### src/rtl/poop_dispatcher.sv
// Converts fire-button presses into per-slot deploy pulses with launch coordinates,
// allocating slots round-robin and tracking slot lifetime and fire cooldown in frames.
module poop_dispatcher #(
   parameter int unsigned NUM_OF_POOPS    = 8,
   parameter int unsigned LIFETIME_FRAMES = 120,
   parameter int unsigned COOLDOWN_FRAMES = 15
) (
   input  logic                                  clk,
   input  logic                                  resetN,
   input  logic                                  startOfFrame,
   input  logic                                  fire,
   input  logic [1:0][10:0]                      birdCoordinates,
   output logic [NUM_OF_POOPS-1:0]               deploy_poop,
   output logic [NUM_OF_POOPS-1:0][1:0][10:0]    initial_coordinates,
   output logic [NUM_OF_POOPS-1:0]               poopsBusy,
   output logic                                  fireAccepted,
   output logic                                  fireDropped
);

   localparam int unsigned N      = NUM_OF_POOPS;
   localparam int unsigned PTR_W  = $clog2(N);
   localparam int unsigned IDX_W  = PTR_W + 1;
   localparam int unsigned LIFE_W = $clog2(LIFETIME_FRAMES + 1);
   localparam int unsigned COOL_W = (COOLDOWN_FRAMES == 0) ? 1 : $clog2(COOLDOWN_FRAMES + 1);

   typedef enum logic [1:0] {IDLE, SEARCH, DEPLOY} state_t;

   state_t                    state, state_nxt;
   logic                      fire_d;
   logic                      press_c;
   logic [PTR_W-1:0]          rr_ptr, rr_nxt;
   logic [PTR_W-1:0]          sel, sel_nxt;
   logic [PTR_W-1:0]          cand_c;
   logic                      found_c;
   logic [IDX_W-1:0]          idx_c;
   logic [1:0][10:0]          coord_l, coord_nxt;
   logic [COOL_W-1:0]         cooldown, cool_nxt;
   logic [LIFE_W-1:0]         life     [N];
   logic [LIFE_W-1:0]         life_nxt [N];
   logic [N-1:0]              deploy_nxt, busy_nxt;
   logic                      acc_nxt, drop_nxt;
   logic [N-1:0][1:0][10:0]   coords_nxt;

   assign press_c = fire & ~fire_d;

   // First free slot starting at rr_ptr, using the registered (pre-edge) busy flags
   always_comb begin
      found_c = 1'b0;
      cand_c  = '0;
      idx_c   = '0;
      for (int unsigned i = 0; i < N; i++) begin
         idx_c = {1'b0, rr_ptr} + IDX_W'(i);
         if (idx_c >= IDX_W'(N)) idx_c = idx_c - IDX_W'(N);
         if (!found_c && !poopsBusy[idx_c[PTR_W-1:0]]) begin
            found_c = 1'b1;
            cand_c  = idx_c[PTR_W-1:0];
         end
      end
   end

   always_ff @(posedge clk or negedge resetN) begin
      if (!resetN) state <= IDLE;
      else         state <= state_nxt;
   end

   // Next state, registered-output values and frame counter updates
   always_comb begin
      state_nxt  = state;
      sel_nxt    = sel;
      rr_nxt     = rr_ptr;
      coord_nxt  = coord_l;
      deploy_nxt = '0;
      acc_nxt    = 1'b0;
      drop_nxt   = 1'b0;
      coords_nxt = initial_coordinates;
      cool_nxt   = (startOfFrame && cooldown != '0) ? cooldown - COOL_W'(1) : cooldown;
      for (int unsigned i = 0; i < N; i++) begin
         life_nxt[i] = (startOfFrame && life[i] != '0) ? life[i] - LIFE_W'(1) : life[i];
      end

      case (state)
         IDLE: begin
            if (press_c) begin
               if (cooldown == '0) begin
                  coord_nxt = birdCoordinates;
                  state_nxt = SEARCH;
               end else begin
                  drop_nxt = 1'b1;
               end
            end
         end
         SEARCH: begin
            drop_nxt = press_c;
            if (found_c) begin
               sel_nxt   = cand_c;
               state_nxt = DEPLOY;
            end else begin
               drop_nxt  = 1'b1;
               state_nxt = IDLE;
            end
         end
         DEPLOY: begin
            drop_nxt        = press_c;
            deploy_nxt[sel] = 1'b1;
            acc_nxt         = 1'b1;
            coords_nxt[sel] = coord_l;
            life_nxt[sel]   = LIFE_W'(LIFETIME_FRAMES);
            cool_nxt        = COOL_W'(COOLDOWN_FRAMES);
            rr_nxt          = (sel == PTR_W'(N - 1)) ? '0 : sel + PTR_W'(1);
            state_nxt       = IDLE;
         end
         default: state_nxt = IDLE;
      endcase

      for (int unsigned i = 0; i < N; i++) begin
         busy_nxt[i] = (life_nxt[i] != '0);
      end
   end

   always_ff @(posedge clk or negedge resetN) begin
      if (!resetN) begin
         fire_d              <= 1'b0;
         rr_ptr              <= '0;
         sel                 <= '0;
         coord_l             <= '0;
         cooldown            <= '0;
         deploy_poop         <= '0;
         fireAccepted        <= 1'b0;
         fireDropped         <= 1'b0;
         initial_coordinates <= '0;
         poopsBusy           <= '0;
         for (int unsigned i = 0; i < N; i++) life[i] <= '0;
      end else begin
         fire_d              <= fire;
         rr_ptr              <= rr_nxt;
         sel                 <= sel_nxt;
         coord_l             <= coord_nxt;
         cooldown            <= cool_nxt;
         deploy_poop         <= deploy_nxt;
         fireAccepted        <= acc_nxt;
         fireDropped         <= drop_nxt;
         initial_coordinates <= coords_nxt;
         poopsBusy           <= busy_nxt;
         for (int unsigned i = 0; i < N; i++) life[i] <= life_nxt[i];
      end
   end

endmodule

### config.mk
export PLATFORM = ihp-sg13g2
export DESIGN_NAME = poop_dispatcher
export DESIGN_NICKNAME = d
export VERILOG_FILES = /design/src/rtl/poop_dispatcher.sv
export SDC_FILE = /design/constraint.sdc
export NUM_CORES = 1
export LEC_CHECK = 0
export BUFFER_PORTS_ARGS = -buffer_cell sg13g2_buf_2
export CORE_UTILIZATION = 42
export DETAILED_ROUTE_END_ITERATION = 16
export PLACE_DENSITY = 0.63
export SYNTH_ARGS = -nofsm -noshare
export SYNTH_HDL_FRONTEND = slang
export SYNTH_SLANG_ARGS = --single-unit
### constraint.sdc
create_clock -name clk -period 3.21 [get_ports clk]
set_input_delay 0 -clock clk [delete_from_list [all_inputs] [get_ports clk]]
set_output_delay 0 -clock clk [all_outputs]
set_load 0.03 [all_outputs]
# Word level (Yosys, flattened, before mapping)
# Index checks and enable logic that the tools add are counted.
totals:
  reg_bits: 285
  latch_bits: 0
  mem_bits_rw: 0
  mem_bits_ro: 0
  word_cells: 214
  mem_count: 0
op_classes:
  addsub: 25
  multipliers: 0
  div: 0
  order_cmp: 20
  eq_ne: 5
  n_shift: 0
  n_mux: 69
  bitwise_logic: 6
  n_reduce_logical: 54
op_table:
  columns: ["cell", "n"]
  rows:
  - ["$bwmux W176", 1]
  - ["$reduce_bool A7 Y1", 16]
  - ["$demux W22 S3", 1]
  - ["$mux W7", 9]
  - ["$mux W56", 1]
  - ["$sub A7 B1 Y7 const B", 8]
  - ["$mux W3", 17]
  - ["$lt A3 B4 Y1 const B", 9]
  - ["$ge A4 B4 Y1 const B", 8]
  - ["$or A32 B32 Y32", 1]
  - ["$and A24 B24 Y24", 1]
  - ["$bmux W1 S3", 8]
  - ["$not A24 Y24", 1]
  - ["$sub A3 B1 Y3 const B", 8]
  - ["$mux W22", 1]
  - ["$demux W7 S3", 1]
  - ["$mux W1", 21]
  - ["$logic_and A1 B1 Y1", 18]
  - ["$add A3 B3 Y4 const B", 4]
  - ["$logic_not A1 Y1", 13]
  - ["$add A3 B2 Y4 const B", 2]
  - ["$mux W4", 2]
  - ["$mux W8", 1]
  - ["$mux W2", 3]
  - ["22 further kinds", 24]

# Logic depth before layout (Yosys ltp)
# Gate-level depths: netlist of run 1.
logic_depth:
  word_depth: 28
  depth_mapped: 11
  mapped_depth_nobuf: 7

# Worst setup path after synthesis of run 1
# OpenSTA, ideal clock, no wires.
synth_path:
  kind: "register -> register"
  startpoint: "reg poopsBusy[4]"
  endpoint: "reg sel[0]"
  setup_ns: 0.121
  arrival_time_ns: 1.417
  required_time_ns: 3.089
  setup_slack_ns: 1.672
  path_stages_with_launch: 11
  n_path_buf: 3
  period_less_slack_ns: 1.538
  path_cell_list: "dfrbpq_1 buf_4 mux4_1 mux2_2 buf_8 and4_1 buf_8 nand3_1 nor2b_2 nor2b_1 a21oi_2"
synth_between:
  elab_chain_len: 24
  word_cells_on_any_way: 53
  classes_between: "mux: 32; reduce/logical: 21"
synth_lines:
  columns: ["element", "line", "source"]
  rows:
  - ["from (decl)", "15", "output logic [NUM_OF_POOPS-1:0] poopsBusy,"]
  - ["from (signal assigned)", "143", "poopsBusy <= busy_nxt;"]
  - ["$bmux W1 S3", "54", "if (!found_c && !poopsBusy[idx_c[PTR_W-1:0]]) begin"]
  - ["$mux W1 (implied by the code)", "54", null]
  - ["$logic_not A1 Y1", "54", null]
  - ["$logic_and A1 B1 Y1", "54", null]
  - ["$mux W1", "54", null]
  - ["$logic_not A1 Y1", "54", null]
  - ["$logic_and A1 B1 Y1", "54", null]
  - ["$mux W1", "54", null]
  - ["(+8 left out)", null, null]
  - ["$mux W1", "54", null]
  - ["$logic_not A1 Y1", "54", null]
  - ["$logic_and A1 B1 Y1", "54", null]
  - ["$mux W1", "54", null]
  - ["$logic_not A1 Y1", "54", null]
  - ["$logic_and A1 B1 Y1", "54", null]
  - ["$mux W1", "54", null]
  - ["$reduce_and A2 Y1 (no source line)", null, null]
  - ["to (signal assigned)", "136", "sel <= sel_nxt;"]
  - ["to (decl)", "32", "logic [PTR_W-1:0] sel, sel_nxt;"]
# Parallel ways exist; a longest one is shown, timed or not. The select of a mux whose other input is x is not followed.
# A chain may end at the register's enable or synchronous reset.

==> impl_metrics.env, run 1 <==
export IMPL_cts_resized_gates=0
export IMPL_area_delta_synth_final_pct=19.89
export IMPL_crit_top_cell="buf_1"
export IMPL_ir_worst_vdd_v=0.004084
export IMPL_fmax_ghz=0.5240
export IMPL_tightest_slew_ns=0.5992
export IMPL_root_buffer="buf_8"
export IMPL_place_area_um2=24930
export IMPL_clk_path_buf_depth=3
export IMPL_p_per_area_nw_per_um2=486.1
export IMPL_drive_gt1_frac=0.2102
export IMPL_cts_tree="done"
export IMPL_cts_htree_levels=3
export IMPL_num_io_pins=220
export IMPL_dr_first_iter_drc_count=426
export IMPL_drv_slew=0
export IMPL_hold_path_class="input port to flop"
export IMPL_clk_latency_ns=0.30
export IMPL_rr_worst_depth=9
export IMPL_critPathArrivalTime_ns=2.09
export IMPL_dr_pass1_iters=4
export IMPL_ys_top_cells_by_area="dfrbpq_1, mux2_1, mux4_1, buf_1, a21oi_1"
export IMPL_io_buffers=219
export IMPL_fin_skew_ns=0.01153
export IMPL_setup_viol=0
export IMPL_synthCells=992
export IMPL_ys_types=36
export IMPL_cp_num_cells=9
export IMPL_core_um2=53680
export IMPL_critPathRequiredTime_ns=3.39
export IMPL_gr_total_overflow=0
export IMPL_rsz0062_at_grt="false"
export IMPL_vias=8319
export IMPL_critPathLaunchType="flop"
export IMPL_track_usage=0.08035
export IMPL_cp_top_family="simple AND/OR/NAND/NOR gates"
export IMPL_path_clk_slew_ns=0.02
export IMPL_antenna_cells=0
export IMPL_tapCellCount=0
export IMPL_fillerInstances=2868
export IMPL_gp_congestion=0.5370
export IMPL_drtAntennaViolNets=0
export IMPL_cts_sinks=285
export IMPL_path_cells="nand2b_1, buf_1, inv_1, nand2_1, nor2_1, buf_2, buf_1, nand3b_1, or3_1"
export IMPL_fin_nets=1350
export IMPL_p_leak_nw=1848
export IMPL_drt_wirelength_per_cell_um=33.58
export IMPL_synth_avg_cell_area_um2=23.01
export IMPL_start_util=0.4253
export IMPL_end_kind="flop"
export IMPL_drc_errors=0
export IMPL_grt_pass1_vias=9086
export IMPL_seq_area_frac_synth=0.6116
export IMPL_path_class="flop to flop"
export IMPL_fin_util=0.5099
export IMPL_hold_path_depth=4
export IMPL_status="finished, final reports clean"
export IMPL_antenna_found_initial=0
export IMPL_grt_max_degree=9
export IMPL_synth_top_area_share=0.6116
export IMPL_design_area_um2=27370
export IMPL_slowest_stage="nor2_1"
export IMPL_period_share=0.5945
export IMPL_routed_wirelength_um=44570
export IMPL_synth_seq_cells=285
export IMPL_path_buf_inv=4
export IMPL_avgViaCountPerCell=6.269
export IMPL_synth_top_area_cell="dfrbpq_1"
export IMPL_die_area_um2=71900
export IMPL_tns_ns=0
export IMPL_die_height_um=268.1
export IMPL_period_minus_slack_ns=1.908
export IMPL_place_hpwl_um=34280
export IMPL_yosys_warnings=1
export IMPL_slowest_delay_ns=0.29
export IMPL_die_w_um=268.1
export IMPL_synth_fp_nets=1018
export IMPL_drv_cap=0
export IMPL_path_max_fanout=8
export IMPL_hold_viol_final=0
export IMPL_grt_pass1_wl_um=67390
export IMPL_rows=61
export IMPL_drv_fanout=0
export IMPL_slew_headroom=0.7610
export IMPL_cts_buffers=45
export IMPL_syn_area_um2=22830
-- placed cells by master (no fill, tap or decap), types with 24 or more instances in the layout --
cell type,Yosys,routed
buf_1,58,125
inv_1,25,25
dlygate4sd3_1,0,24
a21oi_1,40,40
nor2_1,40,40
buf_16,2,40
buf_2,19,222
nand2b_1,31,31
mux2_1,209,209
o21ai_1,40,40
nor3_1,29,29
nand2_1,43,43
dfrbpq_1,285,285
-- cell usage after synthesis (all sizes together) --
cell    count
a21oi      41
xnor2      11
nor3       31
a221oi      4
nand3      12
and4        1
nor2       40
buf        86
a22oi       3
nand3b     12
mux4       13
dfrbpq    285
nor4        9
xor2        6
or3        10
o21ai      40
nor2b      21
a21o       10
or2        20
nand4       6
nand2b     32
inv        25
mux2      211
nand2      43
or4         9
and3        3
and2        8
-- per-layer routing --
layer   wire length [um]  track usage  vias to the layer above
Metal1                 -            -                     4350
Metal3             21320       0.1378                      100
Metal5                 0            0                        -
Metal2             22760       0.1882                     3869
Metal4               481            0                        0
-- worst min-delay path, cell delays in order --
cell	delay, ns
buf_2	0.11
nor2b_1	0.05
a21oi_1	0.09
nor2_1	0.05
-- what timing repair did --
action / in CTS / in global routing
endpoints found under the hold margin: 27 / 0
hold buffers: 24 / 0
setup buffers: 0 / 0
-- worst paths after layout --
check                        startpoint                       end  slack, ns
max in group asynchronous        resetN  initial_coordinates[171]       1.86
min in group asynchronous        resetN                    sel[1]       0.36
max                            state[0]              poopsBusy[5]       1.30
min reg2reg                 coord_l[20]  initial_coordinates[152]       0.31
max reg2reg                    state[0]              poopsBusy[5]       1.30
min                        startOfFrame                  life[14]       0.04
-- power breakdown --
part / internal, mW / total (mW) / switching [mW]
combinational: 1.46 / 3.22 / 1.77
sequential: 6.42 / 7.01 / 0.585
clock: 2.03 / 3.07 / 1.04
-- state kept, by name, summed over array words and instances, names as in the netlist --
name / count
cooldown: 4
coord_l: 22
deploy_poop: 8
fireAccepted: 1
fireDropped: 1
fire_d: 1
initial_coordinates: 176
life: 56
poopsBusy: 8
rr_ptr: 3
sel: 3
state: 2
-- cell type report --
type	count	area, um2	share of cell area
Timing Repair Buffer	371	3313	0.1210
Multi-Input combinational cell	596	7909	0.2890
Inverter	25	136.1	0.004972
Sequential cell	285	13960	0.5101
Clock buffer	50	2050	0.07491
-- per-stage QoR --
step	power, mW	setup WS [ns]	std cells	hold slack [ns]
after CTS	13.38	1.301	1327	0.02331
after floorplan	9.232	1.672	992	0.03223
after global routing	13.86	1.152	1327	0.05821
final	13.30	1.302	1327	0.03704
after global placement	10.25	1.354	1253	0.1014
after detailed placement	10.28	1.311	1253	0.1056
-- cell families (layout without fill, tap and decap cells) --
group | after synthesis | in the layout | share of synthesized area
AOI/OAI and AO/OA | 98 | 98 | 0.04196
xor gates and xnor gates | 17 | 17 | 0.01081
buffers and inverters | 111 | 446 | 0.04196
DFF | 285 | 285 | 0.6116
muxes | 224 | 224 | 0.1896
and+or+nand+nor | 257 | 257 | 0.1041
(Power assumes the default switching activity.)
==> run 2: changes to the inputs <==
PLACE_DENSITY = 0.65   (was 0.63)
clock period = 1.6 ns   (was 3.21 ns; I/O delays follow)
==> run 2 against run 1 <==
Against the previous run: die area unchanged; worst setup slack worse by 1.2 ns; core utilization increased by 0.82 points; maximum frequency is 29% higher; worst hold slack worse by 0.0080 ns; non-clock buffer count grew 36.
==> impl_metrics.env, run 2 (same netlist as run 1, synthesis figures left out) <==
export IMPL_status="finished, final reports clean"
export IMPL_track_usage=0.08151
export IMPL_slowest_delay_ns=0.25
export IMPL_cts_sinks=285
export IMPL_fmax_ghz=0.6782
export IMPL_final_seq_area_um2=13970
export IMPL_path_cells="buf_2, mux4_1, mux2_1, and4_1, a221oi_1, nor3_1, nor3_1, a21oi_1"
export IMPL_reg_top3="initial_coordinates (176), life (56), coord_l (22)"
export IMPL_avgViaCountPerCell=6.269
export IMPL_area_delta_synth_final_pct=21.83
export IMPL_ir_worst_vdd_v=0.01050
export IMPL_root_buffer="buf_8"
export IMPL_tapCellCount=0
export IMPL_gp_congestion=0.5219
export IMPL_routed_wirelength_um=45530
export IMPL_path_buf_inv=1
export IMPL_die_height_um=268.1
export IMPL_fin_nets=1386
export IMPL_crit_top_cell="nor3_1"
export IMPL_die_w_um=268.1
export IMPL_io_buffers=219
export IMPL_place_area_um2=25380
export IMPL_period_share=0.9215
export IMPL_hold_path_class="input port to flop"
export IMPL_path_clk_slew_ns=0.02
export IMPL_period_minus_slack_ns=1.474
export IMPL_gr_total_overflow=0
export IMPL_final_common_cell="dfrbpq_1"
export IMPL_rsz0062_at_grt="false"
export IMPL_critPathArrivalTime_ns=1.65
export IMPL_end_kind="flop"
export IMPL_path_max_fanout=8
export IMPL_path_class="flop to flop"
export IMPL_cts_buffers=45
export IMPL_cts_tree="done"
export IMPL_slowest_stage="dfrbpq_2"
export IMPL_antenna_found_initial=0
export IMPL_critPathLaunchType="flop"
export IMPL_hold_path_depth=3
export IMPL_clk_path_buf_depth=3
export IMPL_drive_gt1_frac=0.2392
export IMPL_grt_max_degree=9
export IMPL_vias=8544
export IMPL_rr_worst_depth=8
export IMPL_p_leak_nw=1837
export IMPL_rows=61
export IMPL_num_io_pins=220
export IMPL_drv_fanout=0
export IMPL_start_util=0.4253
export IMPL_setup_viol=0
export IMPL_drv_slew=0
export IMPL_dr_first_iter_drc_count=380
export IMPL_die_area_um2=71900
export IMPL_slew_headroom=0.8724
export IMPL_place_hpwl_um=34830
export IMPL_regMostFlops="initial_coordinates"
export IMPL_cts_setup_buffers=0
export IMPL_cp_top_family="multiplexers"
export IMPL_tns_ns=0
export IMPL_p_per_area_nw_per_um2=962.3
export IMPL_dr_pass1_iters=4
export IMPL_tightest_slew_ns=0.3200
export IMPL_fillerInstances=2808
export IMPL_largest_reg_flops=176
export IMPL_fin_skew_ns=0.007732
export IMPL_cts_htree_levels=3
export IMPL_cp_num_cells=8
export IMPL_drtAntennaViolNets=0
export IMPL_drt_wirelength_per_cell_um=33.40
export IMPL_multiInputGateArea_um2=7909
export IMPL_power_mw=26.77
export IMPL_drc_errors=0
export IMPL_final_cell_mix="dfrbpq_1, buf_2, mux2_1"
export IMPL_core_um2=53680
export IMPL_critPathRequiredTime_ns=1.78
export IMPL_antenna_cells=0
export IMPL_grt_pass1_vias=9230
export IMPL_clk_latency_ns=0.30
export IMPL_design_area_um2=27810
export IMPL_hold_viol_final=0
export IMPL_grt_pass1_wl_um=68540
export IMPL_drv_cap=0
-- run 2: report_power, final --
part / switching (mW) / internal [mW]
clock: 2.04 / 4.08
combinational: 3.54 / 3.03
sequential: 1.18 / 12.9
total: 6.76 / 20.0
-- run 2: path summary, 6_finish.rpt --
check	to	startpoint	slack, ns
max	sel[1]	rr_ptr[2]	0.13
min	cooldown[0]	startOfFrame	0.03
max reg2reg	sel[1]	rr_ptr[2]	0.13
min reg2reg	initial_coordinates[8]	initial_coordinates[8]	0.31
max in group asynchronous	initial_coordinates[164]	resetN	0.95
min in group asynchronous	initial_coordinates[77]	resetN	0.11
-- run 2: per-layer routing --
layer	wire length, um	global-route usage
Metal5	0	0
Metal4	889	0.001613
Metal3	21150	0.1360
Metal2	23490	0.1941
-- run 2: what timing repair did --
item | in CTS | in global routing
hold buffers | 23 | 0
hold endpoints to repair | 24 | 0
endpoints found under the setup margin | 0 | 3
gates resized for setup | 0 | 4
-- run 2: through the flow --
stage / setup WS, ns / hold slack (ns) / util / instances
2_1_floorplan: 0.06157 / 0.03223 / - / 992
3_3_place_gp: 0.1090 / 0.1060 / 0.4728 / 1290
3_5_place_dp: 0.05479 / 0.1045 / 0.4728 / 1290
4_1_cts: 0.04670 / 0.007433 / 0.5180 / 1363
5_1_grt: 0.001768 / 0.01682 / 0.5181 / 1363
6_report: 0.1256 / 0.02900 / 0.5181 / 1363
-- run 2: cell type report --
class,count,share of cell area
Clock buffer,50,0.07372
Inverter,25,0.004893
Multi-Input combinational cell,596,0.2844
Sequential cell,285,0.5022
Timing Repair Buffer,407,0.1348
-- run 2: worst min-delay path: cells and delay by family --
| family | cells | cell delay, ns |
|---|---|---|
| AND/OR/NAND/NOR | 1 | 0.12 |
| AO/OA/AOI/OAI | 1 | 0.07 |
| buffers and inverters | 1 | 0.10 |
==> run 3: changes to the inputs <==
MAX_ROUTING_LAYER = Metal4   (was not set)
==> run 3 against run 2 <==
Against the previous run: sequential share of layout area about the same; wire length up 0.33%; critical path depth unchanged; maximum frequency shrank 1.1%; total power is essentially flat; global-route usage is 3.2 points higher; cell count did not move; core utilization is essentially flat; clock skew rose by 0.0014 ns; register-to-register slack worse by 0.02 ns; worst setup slack worse by 0.016 ns; final area about the same; critical endpoint unchanged.
==> impl_metrics.env, run 3 (same netlist as run 1, synthesis figures left out) <==
export IMPL_antenna_cells=0
export IMPL_ir_worst_vdd_v=0.01061
export IMPL_grt_max_degree=9
export IMPL_reg_top3="initial_coordinates (176), life (56), coord_l (22)"
export IMPL_design_area_um2=27820
export IMPL_place_area_um2=25380
export IMPL_critPathLaunch="rr_ptr[2]"
export IMPL_final_common_cell="dfrbpq_1"
export IMPL_root_buffer="buf_8"
export IMPL_drv_slew=0
export IMPL_slew_headroom=0.8687
export IMPL_grt_pass1_wl_um=68750
export IMPL_hold_viol_final=0
export IMPL_hold_path_depth=3
export IMPL_rr_startpoint="rr_ptr[2]"
export IMPL_reg2reg_to="sel[1]"
export IMPL_largest_reg_flops=176
export IMPL_io_buffers=219
export IMPL_core_um2=53680
export IMPL_track_usage=0.1132
export IMPL_path_cells="buf_2, mux4_1, mux2_1, and4_1, a221oi_1, nor3_1, nor3_1, a21oi_1"
export IMPL_cts_htree_levels=3
export IMPL_fin_skew_ns=0.009152
export IMPL_tns_ns=0
export IMPL_period_minus_slack_ns=1.491
export IMPL_drtAntennaViolNets=0
export IMPL_critPathArrivalTime_ns=1.67
export IMPL_p_leak_nw=1836
export IMPL_crit_top_cell="nor3_1"
export IMPL_critPathLaunchType="flop"
export IMPL_status="finished, final reports clean"
export IMPL_hold_path_class="input port to flop"
export IMPL_place_hpwl_um=34830
export IMPL_drc_errors=0
export IMPL_hp_start="startOfFrame"
export IMPL_avgViaCountPerCell=6.269
export IMPL_worst_r2r_setup_slack_ns=0.11
export IMPL_drv_fanout=0
export IMPL_path_buf_inv=1
export IMPL_cp_top_family="multiplexers"
export IMPL_fmax_ghz=0.6709
export IMPL_start_util=0.4253
export IMPL_setup_viol=0
export IMPL_path_class="flop to flop"
export IMPL_fin_nets=1386
export IMPL_rsz0062_at_grt="false"
export IMPL_die_area_um2=71900
export IMPL_rows=61
export IMPL_drv_cap=0
export IMPL_clk_latency_ns=0.30
export IMPL_num_io_pins=220
export IMPL_antenna_found_initial=0
export IMPL_cts_setup_buffers=0
export IMPL_drive_gt1_frac=0.2392
export IMPL_cp_num_cells=8
export IMPL_critPathRequiredTime_ns=1.78
export IMPL_p_per_area_nw_per_um2=962.9
export IMPL_cts_tree="done"
export IMPL_dr_first_iter_drc_count=389
export IMPL_routed_wirelength_um=45680
export IMPL_path_clk_slew_ns=0.02
export IMPL_drt_wirelength_per_cell_um=33.51
export IMPL_gp_congestion=0.6489
export IMPL_tapCellCount=0
export IMPL_end_kind="flop"
export IMPL_vias=8544
export IMPL_cts_sinks=285
export IMPL_die_height_um=268.1
export IMPL_die_w_um=268.1
export IMPL_period_share=0.9316
export IMPL_regMostFlops="initial_coordinates"
export IMPL_gr_total_overflow=0
export IMPL_area_delta_synth_final_pct=21.85
export IMPL_slowest_delay_ns=0.25
export IMPL_worstHoldEndpoint="cooldown[0]"
export IMPL_cts_buffers=45
export IMPL_tightest_slew_ns=0.3292
export IMPL_dr_pass1_iters=5
export IMPL_fin_util=0.5182
export IMPL_path_max_fanout=8
export IMPL_clk_path_buf_depth=3
export IMPL_slowest_stage="dfrbpq_2"
export IMPL_final_cell_mix="dfrbpq_1, buf_2, mux2_1"
export IMPL_grt_pass1_vias=9268
export IMPL_rr_worst_depth=8
## run 3: cell count changes in the layout (fill, tap and decap cells not counted)
cell	before	now
buf_1	118	119
buf_2	255	254
a21oi_1	40	39
a21oi_2	1	2
## run 3: timing repair
| action | in CTS | in global routing |
|---|---|---|
| resized for setup | 0 | 4 |
| hold buffers | 23 | 0 |
| hold endpoints to repair | 24 | 0 |
| endpoints found under the setup margin | 0 | 3 |
## run 3: cell type report
class	instances	area [um2]
Sequential cell	285	13970
Multi-Input combinational cell	596	7914
Clock buffer	50	2050
Inverter	25	136.1
Timing Repair Buffer	407	3749
Fill cell	2810	25860
## run 3: per-layer routing
layer	vias to the layer above	GRT usage	wire length (um)
Metal2	4016	0.1958	23870
Metal1	4426	-	-
Metal3	102	0.1359	21140
Metal5	-	-	0
Metal4	0	0.001613	668
## run 3: where the power goes
| group | total, mW | internal [mW] | switching [mW] |
|---|---|---|---|
| combinational | 6.58 | 3.03 | 3.54 |
| sequential | 14.1 | 12.9 | 1.18 |
| clock | 6.13 | 4.07 | 2.05 |
## run 3: worst max path at each step
stage	end	slack, ns
floorplan	sel[0]	0.06
detailed placement	sel[1]	0.05
global placement	sel[1]	0.11
CTS	sel[1]	0.05
finish	sel[1]	0.11
global route	sel[1]	0.001
## run 3: worst min-delay path, cell delays in order
cell and delay, ns:
buf_2 0.10, nand2b_1 0.12, o21ai_1 0.07
## run 3: metrics by stage
stage | cells | total power [mW] | hold slack (ns) | setup slack, ns
6_report | 1363 | 26.78 | 0.02079 | 0.1095
5_1_grt | 1363 | 27.88 | 0.01323 | 0.001248
4_1_cts | 1363 | 26.89 | 0.007433 | 0.04670
3_5_place_dp | 1290 | 20.72 | 0.1045 | 0.05479
3_3_place_gp | 1290 | 20.62 | 0.1060 | 0.1090
2_1_floorplan | 992 | 18.52 | 0.03223 | 0.06157
